--- src/rtl/max_select_stream_pkg.sv ---
// Shared types and defaults for the max_select_stream engine.
// Provides the default element count/width, element/mask/index typedefs,
// the controller state encoding and a lowest-set-bit helper.
package max_select_stream_pkg;

   localparam int unsigned NDefault    = 8;
   localparam int unsigned WDefault    = 8;
   localparam int unsigned IdxWDefault = $clog2(NDefault);

   typedef logic [WDefault-1:0]    elem_t;
   typedef logic [NDefault-1:0]    mask_t;
   typedef logic [IdxWDefault-1:0] idx_t;

   typedef enum logic [1:0] {
      StIdle,
      StScan,
      StEmit
   } state_e;

   // Index of the lowest set bit; 0 when the mask is empty.
   function automatic idx_t lowest_set(input mask_t mask);
      idx_t idx;
      idx = '0;
      for (int k = NDefault - 1; k >= 0; k--) begin
         if (mask[k]) idx = idx_t'(k);
      end
      return idx;
   endfunction

endpackage

--- src/rtl/max_select_stream_if.sv ---
// Load/stream bundle for max_select_stream.
//   i_load_valid / o_load_ready : load handshake, i_data packed operands
//                                 (element k at [k*W +: W]), i_mode sort order
//   o_out_valid / i_out_ready   : output handshake carrying o_out_data,
//                                 o_out_idx and o_out_last
//   o_busy                      : a set is being scanned or emitted
// slave is the engine side, master the producer/consumer side.
interface max_select_stream_if
   import max_select_stream_pkg::*;
#(
   parameter int unsigned N    = NDefault,
   parameter int unsigned W    = WDefault,
   parameter int unsigned IDXW = $clog2(N)
);

   logic            i_load_valid;
   logic            o_load_ready;
   logic [N*W-1:0]  i_data;
   logic            i_mode;
   logic            o_out_valid;
   logic            i_out_ready;
   logic [W-1:0]    o_out_data;
   logic [IDXW-1:0] o_out_idx;
   logic            o_out_last;
   logic            o_busy;

   modport slave (
      input  i_load_valid,
      input  i_data,
      input  i_mode,
      input  i_out_ready,
      output o_load_ready,
      output o_out_valid,
      output o_out_data,
      output o_out_idx,
      output o_out_last,
      output o_busy
   );

   modport master (
      output i_load_valid,
      output i_data,
      output i_mode,
      output i_out_ready,
      input  o_load_ready,
      input  o_out_valid,
      input  o_out_data,
      input  o_out_idx,
      input  o_out_last,
      input  o_busy
   );

endinterface

--- src/rtl/max_select_stream_bitplane_select.sv ---
// One bit-plane narrowing step (combinational).
//   i_plane : per-element bit of the current plane (already mode-adjusted)
//   i_chi   : current candidate mask
//   o_chi   : candidates that also have the plane bit set
//   o_hit   : at least one candidate has the plane bit set
module max_select_stream_bitplane_select #(
   parameter int unsigned N = 8
) (
   input  logic [N-1:0] i_plane,
   input  logic [N-1:0] i_chi,
   output logic [N-1:0] o_chi,
   output logic         o_hit
);

   assign o_chi = i_chi & i_plane;
   assign o_hit = |o_chi;

endmodule

--- src/rtl/max_select_stream.sv ---
// Iterative bit-plane selection engine: loads N words of W bits, then streams
// them out max-first (i_mode=0) or min-first (i_mode=1) with source indices.
// Each pass narrows a candidate mask one bit plane per cycle, MSB to LSB; tied
// values are emitted lowest-index-first straight from the leftover mask.
//   i_clk   : clock, rising edge
//   i_rst_n : asynchronous active-low reset
//   bus_io  : load/stream bundle (slave side), see max_select_stream_if
module max_select_stream
   import max_select_stream_pkg::*;
#(
   parameter int unsigned N = NDefault,
   parameter int unsigned W = WDefault
) (
   input logic                i_clk,
   input logic                i_rst_n,
   max_select_stream_if.slave bus_io
);

   localparam int unsigned IDXW = $clog2(N);
   localparam int unsigned BW   = (W > 1) ? $clog2(W) : 1;
   localparam logic [BW-1:0] BTop = BW'(W - 1);

   state_e                state_q, state_d;
   logic [N-1:0][W-1:0]   data_q, data_d;
   logic                  mode_q, mode_d;
   logic [N-1:0]          alive_q, alive_d;
   logic [N-1:0]          chi_q, chi_d;
   logic [BW-1:0]         b_q, b_d;
   logic                  out_valid_q, out_valid_d;
   logic [W-1:0]          out_data_q, out_data_d;
   logic [IDXW-1:0]       out_idx_q, out_idx_d;
   logic                  out_last_q, out_last_d;

   logic [N-1:0]          plane;
   logic [N-1:0]          chi_narrow;
   logic                  plane_hit;
   logic [N-1:0]          sel_oh;
   logic [N-1:0]          rest;

   function automatic logic [IDXW-1:0] first_set(input logic [N-1:0] mask);
      logic [IDXW-1:0] idx;
      idx = '0;
      for (int k = N - 1; k >= 0; k--) begin
         if (mask[k]) idx = IDXW'(k);
      end
      return idx;
   endfunction

   // Ascending order is a descending search over inverted planes.
   always_comb begin
      plane = '0;
      for (int k = 0; k < N; k++) begin
         plane[k] = data_q[k][b_q] ^ mode_q;
      end
   end

   max_select_stream_bitplane_select #(
      .N (N)
   ) u_bitplane_select (
      .i_plane (plane),
      .i_chi   (chi_q),
      .o_chi   (chi_narrow),
      .o_hit   (plane_hit)
   );

   always_comb begin
      state_d = state_q;
      data_d  = data_q;
      mode_d  = mode_q;
      alive_d = alive_q;
      chi_d   = chi_q;
      b_d     = b_q;

      // The registered index is always lowest_set(chi_q) while emitting.
      sel_oh            = '0;
      sel_oh[out_idx_q] = 1'b1;
      rest              = chi_q & ~sel_oh;

      unique case (state_q)
         StIdle: begin
            if (bus_io.i_load_valid) begin
               data_d  = bus_io.i_data;
               mode_d  = bus_io.i_mode;
               alive_d = '1;
               chi_d   = '1;
               b_d     = BTop;
               state_d = StScan;
            end
         end
         StScan: begin
            // No candidate has this bit: all remain tied on this plane.
            if (plane_hit) chi_d = chi_narrow;
            if (b_q == '0) begin
               state_d = StEmit;
            end else begin
               b_d = b_q - BW'(1);
            end
         end
         StEmit: begin
            if (out_valid_q && bus_io.i_out_ready) begin
               alive_d = alive_q & ~sel_oh;
               if (alive_d == '0) begin
                  chi_d   = '0;
                  state_d = StIdle;
               end else if (rest != '0) begin
                  chi_d = rest;
               end else begin
                  chi_d   = alive_d;
                  b_d     = BTop;
                  state_d = StScan;
               end
            end
         end
         default: state_d = StIdle;
      endcase

      // Outputs are computed from next state so they are registered yet
      // valid in the same cycle the controller enters/stays in EMIT.
      out_valid_d = (state_d == StEmit);
      out_data_d  = '0;
      out_idx_d   = '0;
      out_last_d  = 1'b0;
      if (state_d == StEmit) begin
         out_idx_d  = first_set(chi_d);
         out_data_d = data_d[out_idx_d];
         out_last_d = ((alive_d & (alive_d - N'(1))) == '0);
      end
   end

   always_ff @(posedge i_clk or negedge i_rst_n) begin
      if (!i_rst_n) begin
         state_q     <= StIdle;
         data_q      <= '0;
         mode_q      <= 1'b0;
         alive_q     <= '0;
         chi_q       <= '0;
         b_q         <= '0;
         out_valid_q <= 1'b0;
         out_data_q  <= '0;
         out_idx_q   <= '0;
         out_last_q  <= 1'b0;
      end else begin
         state_q     <= state_d;
         data_q      <= data_d;
         mode_q      <= mode_d;
         alive_q     <= alive_d;
         chi_q       <= chi_d;
         b_q         <= b_d;
         out_valid_q <= out_valid_d;
         out_data_q  <= out_data_d;
         out_idx_q   <= out_idx_d;
         out_last_q  <= out_last_d;
      end
   end

   assign bus_io.o_load_ready = (state_q == StIdle);
   assign bus_io.o_busy       = (state_q != StIdle);
   assign bus_io.o_out_valid  = out_valid_q;
   assign bus_io.o_out_data   = out_data_q;
   assign bus_io.o_out_idx    = out_idx_q;
   assign bus_io.o_out_last   = out_last_q;

endmodule

--- src/flat_wrapper.sv ---
// flat-port wrapper written by rule: the top's interface ports become plain ports
module max_select_stream_flat import max_select_stream_pkg::*;
#(
   parameter int unsigned N = NDefault,
   parameter int unsigned W = WDefault
)
  (i_clk, i_rst_n, bus_io_i_load_valid, bus_io_i_data, bus_io_i_mode, bus_io_i_out_ready, bus_io_o_load_ready, bus_io_o_out_valid, bus_io_o_out_data, bus_io_o_out_idx, bus_io_o_out_last, bus_io_o_busy);
  max_select_stream_if #(.N(N), .W(W)) bus_io_i ();
  input logic i_clk;
  input logic i_rst_n;
  input wire logic [$bits(bus_io_i.i_load_valid)-1:0] bus_io_i_load_valid;
  input wire logic [$bits(bus_io_i.i_data)-1:0] bus_io_i_data;
  input wire logic [$bits(bus_io_i.i_mode)-1:0] bus_io_i_mode;
  input wire logic [$bits(bus_io_i.i_out_ready)-1:0] bus_io_i_out_ready;
  output wire logic [$bits(bus_io_i.o_load_ready)-1:0] bus_io_o_load_ready;
  output wire logic [$bits(bus_io_i.o_out_valid)-1:0] bus_io_o_out_valid;
  output wire logic [$bits(bus_io_i.o_out_data)-1:0] bus_io_o_out_data;
  output wire logic [$bits(bus_io_i.o_out_idx)-1:0] bus_io_o_out_idx;
  output wire logic [$bits(bus_io_i.o_out_last)-1:0] bus_io_o_out_last;
  output wire logic [$bits(bus_io_i.o_busy)-1:0] bus_io_o_busy;
  assign bus_io_i.i_load_valid = bus_io_i_load_valid;
  assign bus_io_i.i_data = bus_io_i_data;
  assign bus_io_i.i_mode = bus_io_i_mode;
  assign bus_io_i.i_out_ready = bus_io_i_out_ready;
  assign bus_io_o_load_ready = bus_io_i.o_load_ready;
  assign bus_io_o_out_valid = bus_io_i.o_out_valid;
  assign bus_io_o_out_data = bus_io_i.o_out_data;
  assign bus_io_o_out_idx = bus_io_i.o_out_idx;
  assign bus_io_o_out_last = bus_io_i.o_out_last;
  assign bus_io_o_busy = bus_io_i.o_busy;
  max_select_stream #(.N(N), .W(W)) u_core (.i_clk(i_clk), .i_rst_n(i_rst_n), .bus_io(bus_io_i));
endmodule
--- config.mk ---
export PLATFORM = asap7
export DESIGN_NAME = max_select_stream_flat
export DESIGN_NICKNAME = d
export VERILOG_FILES = /design/src/rtl/max_select_stream_pkg.sv /design/src/rtl/max_select_stream_if.sv /design/src/rtl/max_select_stream_bitplane_select.sv /design/src/rtl/max_select_stream.sv /design/src/flat_wrapper.sv
export SDC_FILE = /design/constraint.sdc
export NUM_CORES = 1
export LEC_CHECK = 0
export BUFFER_PORTS_ARGS = -buffer_cell BUFx4_ASAP7_75t_R
export CORE_AREA = 1.5 1.5 15.3 15.5
export CORNER = BC
export CTS_CLUSTER_SIZE = 8
export DETAILED_ROUTE_END_ITERATION = 12
export DIE_AREA = 0 0 16.8 17
export PLACE_DENSITY = 0.75
export RECOVER_POWER = 100
export REMOVE_ABC_BUFFERS = 1
export SETUP_SLACK_MARGIN = 30.0
export SLEW_MARGIN = 25
export SYNTH_ARGS = -nofsm -noshare
export SYNTH_HDL_FRONTEND = slang
export SYNTH_HIERARCHICAL = 1
export SYNTH_MINIMUM_KEEP_SIZE = 0
export SYNTH_SLANG_ARGS = --single-unit
--- constraint.sdc ---
# times in ps, capacitances in fF
create_clock -name i_clk -period 550 [get_ports i_clk]
set_input_delay 165 -clock i_clk [delete_from_list [all_inputs] [get_ports i_clk]]
set_output_delay 165 -clock i_clk [all_outputs]
set_load 1 [all_outputs]
==> results of run 1 <==
## worst max-delay path, cell delays in order, from the launching register on
cell and delay, ps:
DFFASRHQNx1 50, BUFx24 27, OA211x2 39, OR3x1 21, OA21x2 14, XNOR2x2 21, AO22x1 16, OR5x2 24
INVx1 27, OR3x1 26, OA211x2 27, OA22x2 21, AO221x1 27, NAND2x2 13, BUFx2 32, AO21x1 26
AND2x4 26, OA21x2 23, AO22x2 17
## cell usage after synthesis (3+ instances only)
cell type | instances | area share
DFFASRHQNx1 | 98 | 0.37
OA21x2 | 93 | 0.095
INVx1 | 76 | 0.033
NAND2x1 | 72 | 0.063
AND3x1 | 41 | 0.036
BUFx2 | 41 | 0.030
AND2x2 | 38 | 0.033
OA211x2 | 38 | 0.044
OR2x2 | 33 | 0.029
AO21x1 | 32 | 0.028
OR3x1 | 31 | 0.027
NOR2x1 | 22 | 0.019
AO22x1 | 18 | 0.024
AO32x1 | 14 | 0.016
AND4x1 | 13 | 0.013
BUFx6f | 10 | 0.015
AO22x2 | 9 | 0.013
AOI21x1 | 9 | 0.010
OA22x2 | 8 | 0.012
XNOR2x2 | 8 | 0.013
OAI21x1 | 7 | 0.0082
OR4x1 | 6 | 0.0061
INVx2 | 5 | 0.0029
AO221x1 | 4 | 0.0058
OA31x2 | 4 | 0.0087
AO211x2 | 3 | 0.0070
BUFx3 | 3 | 0.0026
## cells in the final DEF, fill, tap and decap left out, types with 31 or more instances in the layout
cell,count
AND3x1,41
OA21x2,93
OR3x1,31
AND2x2,38
OA211x2,38
INVx1,81
TIEHIx1,98
OR2x2,33
NAND2x1,71
BUFx4,91
DFFASRHQNx1,98
AO21x1,32
## worst max path at each step
| stage | cells after the start | start | slack, ps | endpoint |
|---|---|---|---|---|
| floorplan | 18 | u_core/b_q[0]$_DFFE_PN0P_ | -95 | u_core/bus_io.o_out_data[0]$_DFF_PN0_ |
| global placement | 19 | u_core/b_q[0]$_DFFE_PN0P_ | 38 | u_core/bus_io.o_out_data[6]$_DFF_PN0_ |
| detailed placement | 19 | u_core/b_q[0]$_DFFE_PN0P_ | 35 | u_core/bus_io.o_out_data[6]$_DFF_PN0_ |
| CTS | 19 | u_core/b_q[0]$_DFFE_PN0P_ | 33 | u_core/bus_io.o_out_data[6]$_DFF_PN0_ |
| global route | 19 | u_core/b_q[0]$_DFFE_PN0P_ | 16 | u_core/bus_io.o_out_data[0]$_DFF_PN0_ |
| finish | 18 | u_core/b_q[0]$_DFFE_PN0P_ | 24 | u_core/bus_io.o_out_data[0]$_DFF_PN0_ |
## logic make-up (layout without fill, tap and decap cells)
group,after synthesis,in the layout,synth area share
simple gates,263,263,0.236
compound gates,250,250,0.291
buf+inv,139,190,0.0870
flops,98,98,0.371
xor+xnor,8,8,0.0128
fa+ha+maj,1,1,0.00131
other cells,1,98,0.000437
## state kept, by name, indices dropped and copies added, names as in the netlist
signal,cells
u_core/alive_q,8
u_core/b_q,3
u_core/bus_io.o_out_data,8
u_core/bus_io.o_out_idx,3
u_core/bus_io.o_out_last,1
u_core/bus_io.o_out_valid,1
u_core/chi_q,8
u_core/data_q,64
u_core/mode_q,1
u_core/state_q,1
## through the flow
stage               cells  hold slack (ps)
floorplan             801             47.8
global placement      996             49.2
detailed placement    996             49.2
CTS                  1010             49.8
global route         1010             50.2
finish               1010             49.7
## cell type report
cell class | instances | area, sq um
clock inverter | 2 | 0.160
inverter | 83 | 3.66
timing repair buffer | 93 | 9.68
tap | 102 | 2.97
multi-input combinational | 522 | 54.2
clock buffer | 12 | 1.34
sequential | 98 | 37.1
fill | 1054 | 76.1
tie | 98 | 4.29
## metal layers
metal / GRT usage / routed length [um] / vias up
M7: 0 / 0 / -
M5: 0.0249 / 73 / 0
M3: 0.198 / 1150 / 564
M6: 0 / 0 / 0
M4: 0.0240 / 235 / 69
M1: - / - / 2827
M2: 0.223 / 848 / 4159
## timing repair
| item | in CTS | in global routing |
|---|---|---|
| gates resized for setup | 0 | 3 |
| endpoints found under the setup margin | 0 | 9 |
| setup buffers | 0 | 0 |
==> impl_results.md, run 1 <==
- Seq cells post-synth: 98
- Period minus WS final: 526 ps
- Initial Util: 0.528
- Final instance area: 113 sq um
- Post-Route Setup TNS: 0 ps
- Post-Syn Instances: 760
- Via count: 7619
- Warnings, synthesis: 34
- Final hold vios: 0
- Vias in the first global route: 6804
- RR Endpoint: u_core/bus_io.o_out_data[0]$_DFF_PN0_
- Cell Area, Synth: 100 sq um
- Crit Path Max Fanout: 69
- Startpoint types: flip-flop
- CORE AREA: 190 sq um
- DRC Markers: 0
- Avg Cell Area, Syn: 0.132 sq um
- Rows: 51
- IO Port Bufs: 83
- Top_reg_cell synth: DFFASRHQNx1
- Detailed Place HPWL: 1670 um
- First-pass GRT wire length: 3550 um
- Fraction of layout cells with a size suffix above 1: 0.393
- TritonCTS buffer count: 9
- Post-route worst setup slack: 24.4 ps
- Fin nets: 974
- CTS sink count: 98
- Worst Max-Slew Pin Slew: 365 ps
- Max Clk Rate: 1900 MHz
- Antenna Diode Count: 0
- WS Path Type: reg -> reg
- Final setup vio count: 0
- Share of flip-flops with an asynchronous set or reset: 1.00
- CTS tree: done
- Reg2Reg Depth: 18
- Io pins: 84
- R2R Path Start: u_core/b_q[0]$_DFFE_PN0P_
- Worst-skew pair later-pin latency: 50 ps
- Routed length per instance: 2.28 um
- Period utilization: 0.956
- Root Driver: BUFx4
- Die Ht: 17 um
- Status: finished, violations left
- Fin. max-slew vios: 139
- Pin count of the biggest net entering global routing: 99
- H-Tree Depth: 3
- Clock slew at reported path FFs: 20 ps
- Die Area: 286 sq um
- GRT Total Usage: 0.0964
- R2R setup slack: 24 ps
- Deepest clock path buffer count: 2
- Arr. time, crit path: 561 ps
- Worst Skew: 4.69 ps
- DRT Wirelength: 2310 um
- Yosys cell types: 43
- GR Overflow Total: 0
- Starting DRC count in detailed routing: 303
- Nature of the critical path endpoint: flip-flop
- Area Growth Syn to Fin: 13.4%
- Via density: 7.54
- Routability cong.: 0.627
- Drt first pass iters: 4
- Final core utilization: 0.599
- Max-Cap Viols: 1
- Placement Cell Area: 112 sq um
- Die W: 16.8 um
- Hold path start: u_core/data_q[42]$_DFF_PN0_
- Worst rel slew slack: -0.141
- Sequential area share after synthesis: 0.371
- Antenna viol nets, final: 0
- RSZ-0062 raised after global routing: false
- Hold Crit Endpoint: u_core/data_q[42]$_DFF_PN0_
- Hold Path Class: reg -> reg
- CTS Hold Bufs: 0
- Place WS: 35.4 ps
- WHS Path Cells: 2
- Failing checks: max-capacitance violations, max-slew violations
- Critical Path RT: 586 ps
Power of run 1 is not shown: default switching activity piles up to over one toggle a cycle in this logic, so the estimate is an artifact.
==> run 2, diff against run 1 <==
Settings changed: GPL_TIMING_DRIVEN set to 0.
==> run 2 against run 1 <==
Net effect: the flow still finishes with violations (max-capacitance violations, max-slew violations); clock skew up 0.31 ps; non-clock buffer count up 9; routed wire length down 0.35%; flip-flop and latch count unchanged; first-iteration DRC count up 19%; register-to-register slack about the same.
==> impl_results.md, run 2 (same netlist as run 1, synthesis figures left out) <==
- Status: finished, violations left
- Failing checks: max-capacitance violations, max-slew violations
- DRT Wirelength: 2300 um
- Arr. time, crit path: 563 ps
- Deepest clock path buffer count: 2
- WHS Path Cells: 2
- CTS tree: done
- Critical Path RT: 588 ps
- H-Tree Depth: 3
- First-pass GRT wire length: 3540 um
- Routability cong.: 0.591
- Antenna Diode Count: 0
- M2 usage: 0.223
- Grt M4 use: 0.0216
- Initial Util: 0.528
- IO Port Bufs: 83
- Startpoint types: flip-flop
- CTS Hold Bufs: 0
- Max FFs per register: 64
- Crit Path Max Fanout: 18
- TritonCTS buffer count: 9
- Fin nets: 984
- Fin. max-slew vios: 99
- Via density: 7.49
- Pin count of the biggest net entering global routing: 99
- R2R setup slack: 25 ps
- Post-Route Setup TNS: 0 ps
- Die Area: 286 sq um
- GR Overflow Total: 0
- Period utilization: 0.954
- Vias in the first global route: 6896
- Die Ht: 17 um
- Detailed Place HPWL: 1610 um
- DRC Markers: 0
- Most frequent cells in the layout: DFFASRHQNx1, TIEHIx1, OA21x2
- Hold Path Class: reg -> reg
- Worst Skew: 5.00 ps
- Place WS: -114 ps
- R2R Path Start: u_core/b_q[0]$_DFFE_PN0P_
- Worst-skew pair later-pin latency: 51 ps
- WS Path Type: reg -> reg
- Routed length per instance: 2.25 um
- RR Endpoint: u_core/bus_io.o_out_data[5]$_DFF_PN0_
- Final hold vios: 0
- Period minus WS final: 525 ps
- Worst Max-Slew Pin Slew: 338 ps
- Hold path start: u_core/data_q[0]$_DFF_PN0_
- Starting DRC count in detailed routing: 360
- Area Growth Syn to Fin: 14.9%
- Largest Register: u_core/data_q
- Final setup vio count: 0
- Nature of the critical path endpoint: flip-flop
- Clock slew at reported path FFs: 22 ps
- Reg2Reg Depth: 20
- Antenna viol nets, final: 0
- Worst rel slew slack: -0.0577
- GRT Total Usage: 0.0959
- M3 Usage GRT: 0.195
- CTS sink count: 98
- Hold Crit Endpoint: u_core/data_q[0]$_DFF_PN0_
- Drt first pass iters: 4
- RSZ-0062 raised after global routing: false
- Fraction of layout cells with a size suffix above 1: 0.400
- Root Driver: BUFx4
- Rows: 51
- CORE AREA: 190 sq um
- Max Clk Rate: 1910 MHz
- Max-Cap Viols: 1
- Io pins: 84
- Die W: 16.8 um
- Gr busiest metal: M2
- Post-route worst setup slack: 25.3 ps
- Via count: 7658
-- run 2: cell count changes in the layout (fill, tap and decap cells not counted), moves of 2 or more --
cell    change
BUFx10      +2
BUFx2       +2
BUFx3       +2
AO22x2      -3
AO22x1      +3
INVx2       +2
BUFx6f      +4
BUFx12      +2
BUFx8       -2
INVx1       -2
-- run 2: area by class of cell --
cell class              count  area [sq um]
clock buffers              13          1.53
flip-flops and latches     98          37.1
well taps                 102          2.97
tie cells                  98          4.29
inverters                  83          3.69
fillers                  1093          74.7
repair buffers            102          10.6
multi-input cells         523          54.5
clock inverters             3         0.248
-- run 2: layer usage --
metal / wire length (um) / vias up
M5: 79 / 0
M6: 0 / 0
M4: 282 / 72
M3: 1150 / 563
M2: 790 / 4172
M1: - / 2851
M7: 0 / -
-- run 2: worst max-delay path by stage --
| stage | start | cells after the start | end | slack, ps |
|---|---|---|---|---|
| floorplan | u_core/b_q[0]$_DFFE_PN0P_ | 18 | u_core/bus_io.o_out_data[0]$_DFF_PN0_ | -95 |
| global placement | u_core/b_q[0]$_DFFE_PN0P_ | 18 | u_core/bus_io.o_out_data[1]$_DFF_PN0_ | -191 |
| detailed placement | u_core/b_q[1]$_DFFE_PN0P_ | 18 | u_core/bus_io.o_out_data[0]$_DFF_PN0_ | -114 |
| CTS | u_core/b_q[0]$_DFFE_PN0P_ | 20 | u_core/bus_io.o_out_data[5]$_DFF_PN0_ | 36 |
| global route | u_core/b_q[0]$_DFFE_PN0P_ | 20 | u_core/bus_io.o_out_data[2]$_DFF_PN0_ | 16 |
| finish | u_core/b_q[0]$_DFFE_PN0P_ | 20 | u_core/bus_io.o_out_data[5]$_DFF_PN0_ | 25 |
-- run 2: metrics by stage --
stage	cells	utilization	hold slack (ps)	cell area, sq um
floorplan	801	-	47.8	99.4
global placement	986	0.584	49.0	111
detailed placement	994	0.594	47.5	113
CTS	1021	0.610	48.0	116
global route	1022	0.606	50.5	115
finish	1022	0.606	49.3	115
-- run 2: critical path, stage by stage, from the launching register on --
cell         delay, ps
DFFASRHQNx1         55
BUFx10              25
BUFx6f              19
NAND2x1              7
OA211x2             26
OR3x1               25
OA21x2              16
XNOR2x2             21
AO22x1              16
OR5x2               26
INVx1               27
OR3x1               27
OA211x2             25
OA22x2              21
AO221x1             28
NAND2x2             12
BUFx3               25
AO21x1              25
AND2x4              27
OA21x2              24
AO22x2              17
-- run 2: timing repair --
item | CTS | global route
gates resized for setup | 4 | 4
setup endpoints to repair | 11 | 6
gates cloned | 1 | 0
setup buffers | 10 | 1
pin swaps | 2 | 0
Power of run 2 is left out for the same reason.
==> run 3, diff against run 2 <==
Settings changed: BUFFER_PORTS_ARGS -buffer_cell BUFx4_ASAP7_75t_R to -buffer_cell BUFx2_ASAP7_75t_R, PLACE_DENSITY 0.75 to 0.8.
==> run 3 against run 2 <==
Net effect: the flow now finishes without violations; cell count grew 0.39%; critical endpoint is now u_core/bus_io.o_out_data[1]$_DFF_PN0_; design area shrank 1.7%; clock-buffer cell count is the same; critical path type unchanged.
==> impl_results.md, run 3 (same netlist as run 1, synthesis figures left out) <==
- Crit Path Max Fanout: 15
- Routed length per instance: 2.19 um
- IO Port Bufs: 83
- Drt first pass iters: 6
- Post-route worst setup slack: 29.1 ps
- Status: finished clean
- Max Clk Rate: 1920 MHz
- DRT Wirelength: 2250 um
- Worst Skew: 4.61 ps
- Hold Crit Endpoint: u_core/data_q[45]$_DFF_PN0_
- Initial Util: 0.528
- CTS tree: done
- GRT Total Usage: 0.0950
- Die Ht: 17 um
- Place WS: -105 ps
- Final setup vio count: 0
- Worst-skew pair later-pin latency: 50 ps
- Antenna Diode Count: 0
- Hold path start: u_core/data_q[45]$_DFF_PN0_
- Startpoint types: flip-flop
- R2R Path Start: u_core/b_q[0]$_DFFE_PN0P_
- Most frequent cells in the layout: DFFASRHQNx1, TIEHIx1, OA21x2
- CTS Hold Bufs: 0
- Pin count of the biggest net entering global routing: 39
- Final core utilization: 0.596
- Detailed Place HPWL: 1600 um
- Antenna viol nets, final: 0
- Worst rel slew slack: 0.318
- TritonCTS buffer count: 9
- Rows: 51
- Period minus WS final: 521 ps
- DR WL M3: 1120 um
- Critical Path RT: 587 ps
- DRC Markers: 0
- Fin. max-slew vios: 0
- Io pins: 84
- Reg2Reg Depth: 22
- Starting DRC count in detailed routing: 276
- Fin nets: 988
- Routability cong.: 0.590
- RR Endpoint: u_core/bus_io.o_out_data[1]$_DFF_PN0_
- Fraction of layout cells with a size suffix above 1: 0.404
- Vias in the first global route: 6922
- Period utilization: 0.947
- Nature of the critical path endpoint: flip-flop
- Worst Max-Slew Pin Slew: 218 ps
- R2R setup slack: 29 ps
- Root Driver: BUFx4
- Arr. time, crit path: 558 ps
- Die Area: 286 sq um
- Via density: 7.47
- Hold Path Class: reg -> reg
- CTS sink count: 98
- Max FFs per register: 64
- Clock slew at reported path FFs: 21 ps
- GR Overflow Total: 0
- WS Path Type: reg -> reg
- RSZ-0062 raised after global routing: false
- Deepest clock path buffer count: 2
- WHS Path Cells: 2
- Area Growth Syn to Fin: 12.9%
- Largest Register: u_core/data_q
- H-Tree Depth: 3
- M2 Wirelength: 783 um
- CORE AREA: 190 sq um
- Final hold vios: 0
- Max-Cap Viols: 0
- Die W: 16.8 um
- Via count: 7661
- DR WL M4: 261 um
- First-pass GRT wire length: 3490 um
run 3: timing repair:
item / CTS / global route
pin swaps: 2 / 3
gates resized for setup: 5 / 7
setup buffers: 6 / 7
cloned: 1 / 0
setup endpoints to repair: 11 / 8
run 3: critical path, cell delays in order, from the launching register on:
cell and delay (ps):
DFFASRHQNx1 48, BUFx6f 20, BUFx10 21, BUFx6f 20, NAND2x1 7, OA211x2 25
AO21x1 18, OA21x2 19, XNOR2x2 22, AO22x1 18, OR5x1 26, BUFx4 27
NAND2x1 7, OA221x2 25, OA22x2 20, OR2x2 17, AO21x1 17, NAND2x1 18
AND2x6 26, AND4x2 32, AND2x4 22, OA21x2 18, AO22x1 17
run 3: metrics by stage:
| step | cells | hold WS [ps] | TNS (ps) | area (sq um) |
|---|---|---|---|---|
| after global routing | 1026 | 51.4 | 0 | 113 |
| after floorplan | 801 | 47.8 | -865 | 99.4 |
| after CTS | 1019 | 49.6 | 0 | 114 |
| after detailed placement | 996 | 49.2 | -910 | 111 |
| final | 1026 | 49.8 | 0 | 113 |
| after global placement | 986 | 48.9 | -1967 | 108 |
run 3: worst max path at each step:
stage / endpoint / cells past startpoint / start
floorplan: u_core/bus_io.o_out_data[0]$_DFF_PN0_ / 18 / u_core/b_q[0]$_DFFE_PN0P_
global placement: u_core/bus_io.o_out_data[2]$_DFF_PN0_ / 18 / u_core/b_q[0]$_DFFE_PN0P_
detailed placement: u_core/bus_io.o_out_data[2]$_DFF_PN0_ / 18 / u_core/b_q[1]$_DFFE_PN0P_
CTS: u_core/bus_io.o_out_data[0]$_DFF_PN0_ / 21 / u_core/b_q[0]$_DFFE_PN0P_
global route: u_core/bus_io.o_out_data[0]$_DFF_PN0_ / 22 / u_core/b_q[0]$_DFFE_PN0P_
finish: u_core/bus_io.o_out_data[1]$_DFF_PN0_ / 22 / u_core/b_q[0]$_DFFE_PN0P_
run 3: cell type report:
| type | instances | area (sq um) |
|---|---|---|
| timing repair buffer | 106 | 8.59 |
| sequential | 98 | 37.1 |
| tie | 98 | 4.29 |
| clock inverter | 3 | 0.248 |
| multi-input combinational | 523 | 54.4 |
| fill | 1086 | 76.6 |
| inverter | 83 | 3.73 |
| clock buffer | 13 | 1.57 |
| tap | 102 | 2.97 |
run 3: per-layer routing:
layer / vias to the layer above / track usage / part of all wire
M2: 4187 / 0.219 / 0.35
M1: 2859 / - / -
M6: 0 / 0 / 0
M7: - / 0 / 0
M3: 538 / 0.194 / 0.50
M4: 77 / 0.0204 / 0.12
M5: 0 / 0.0295 / 0.038
Power of run 3 is left out for the same reason.
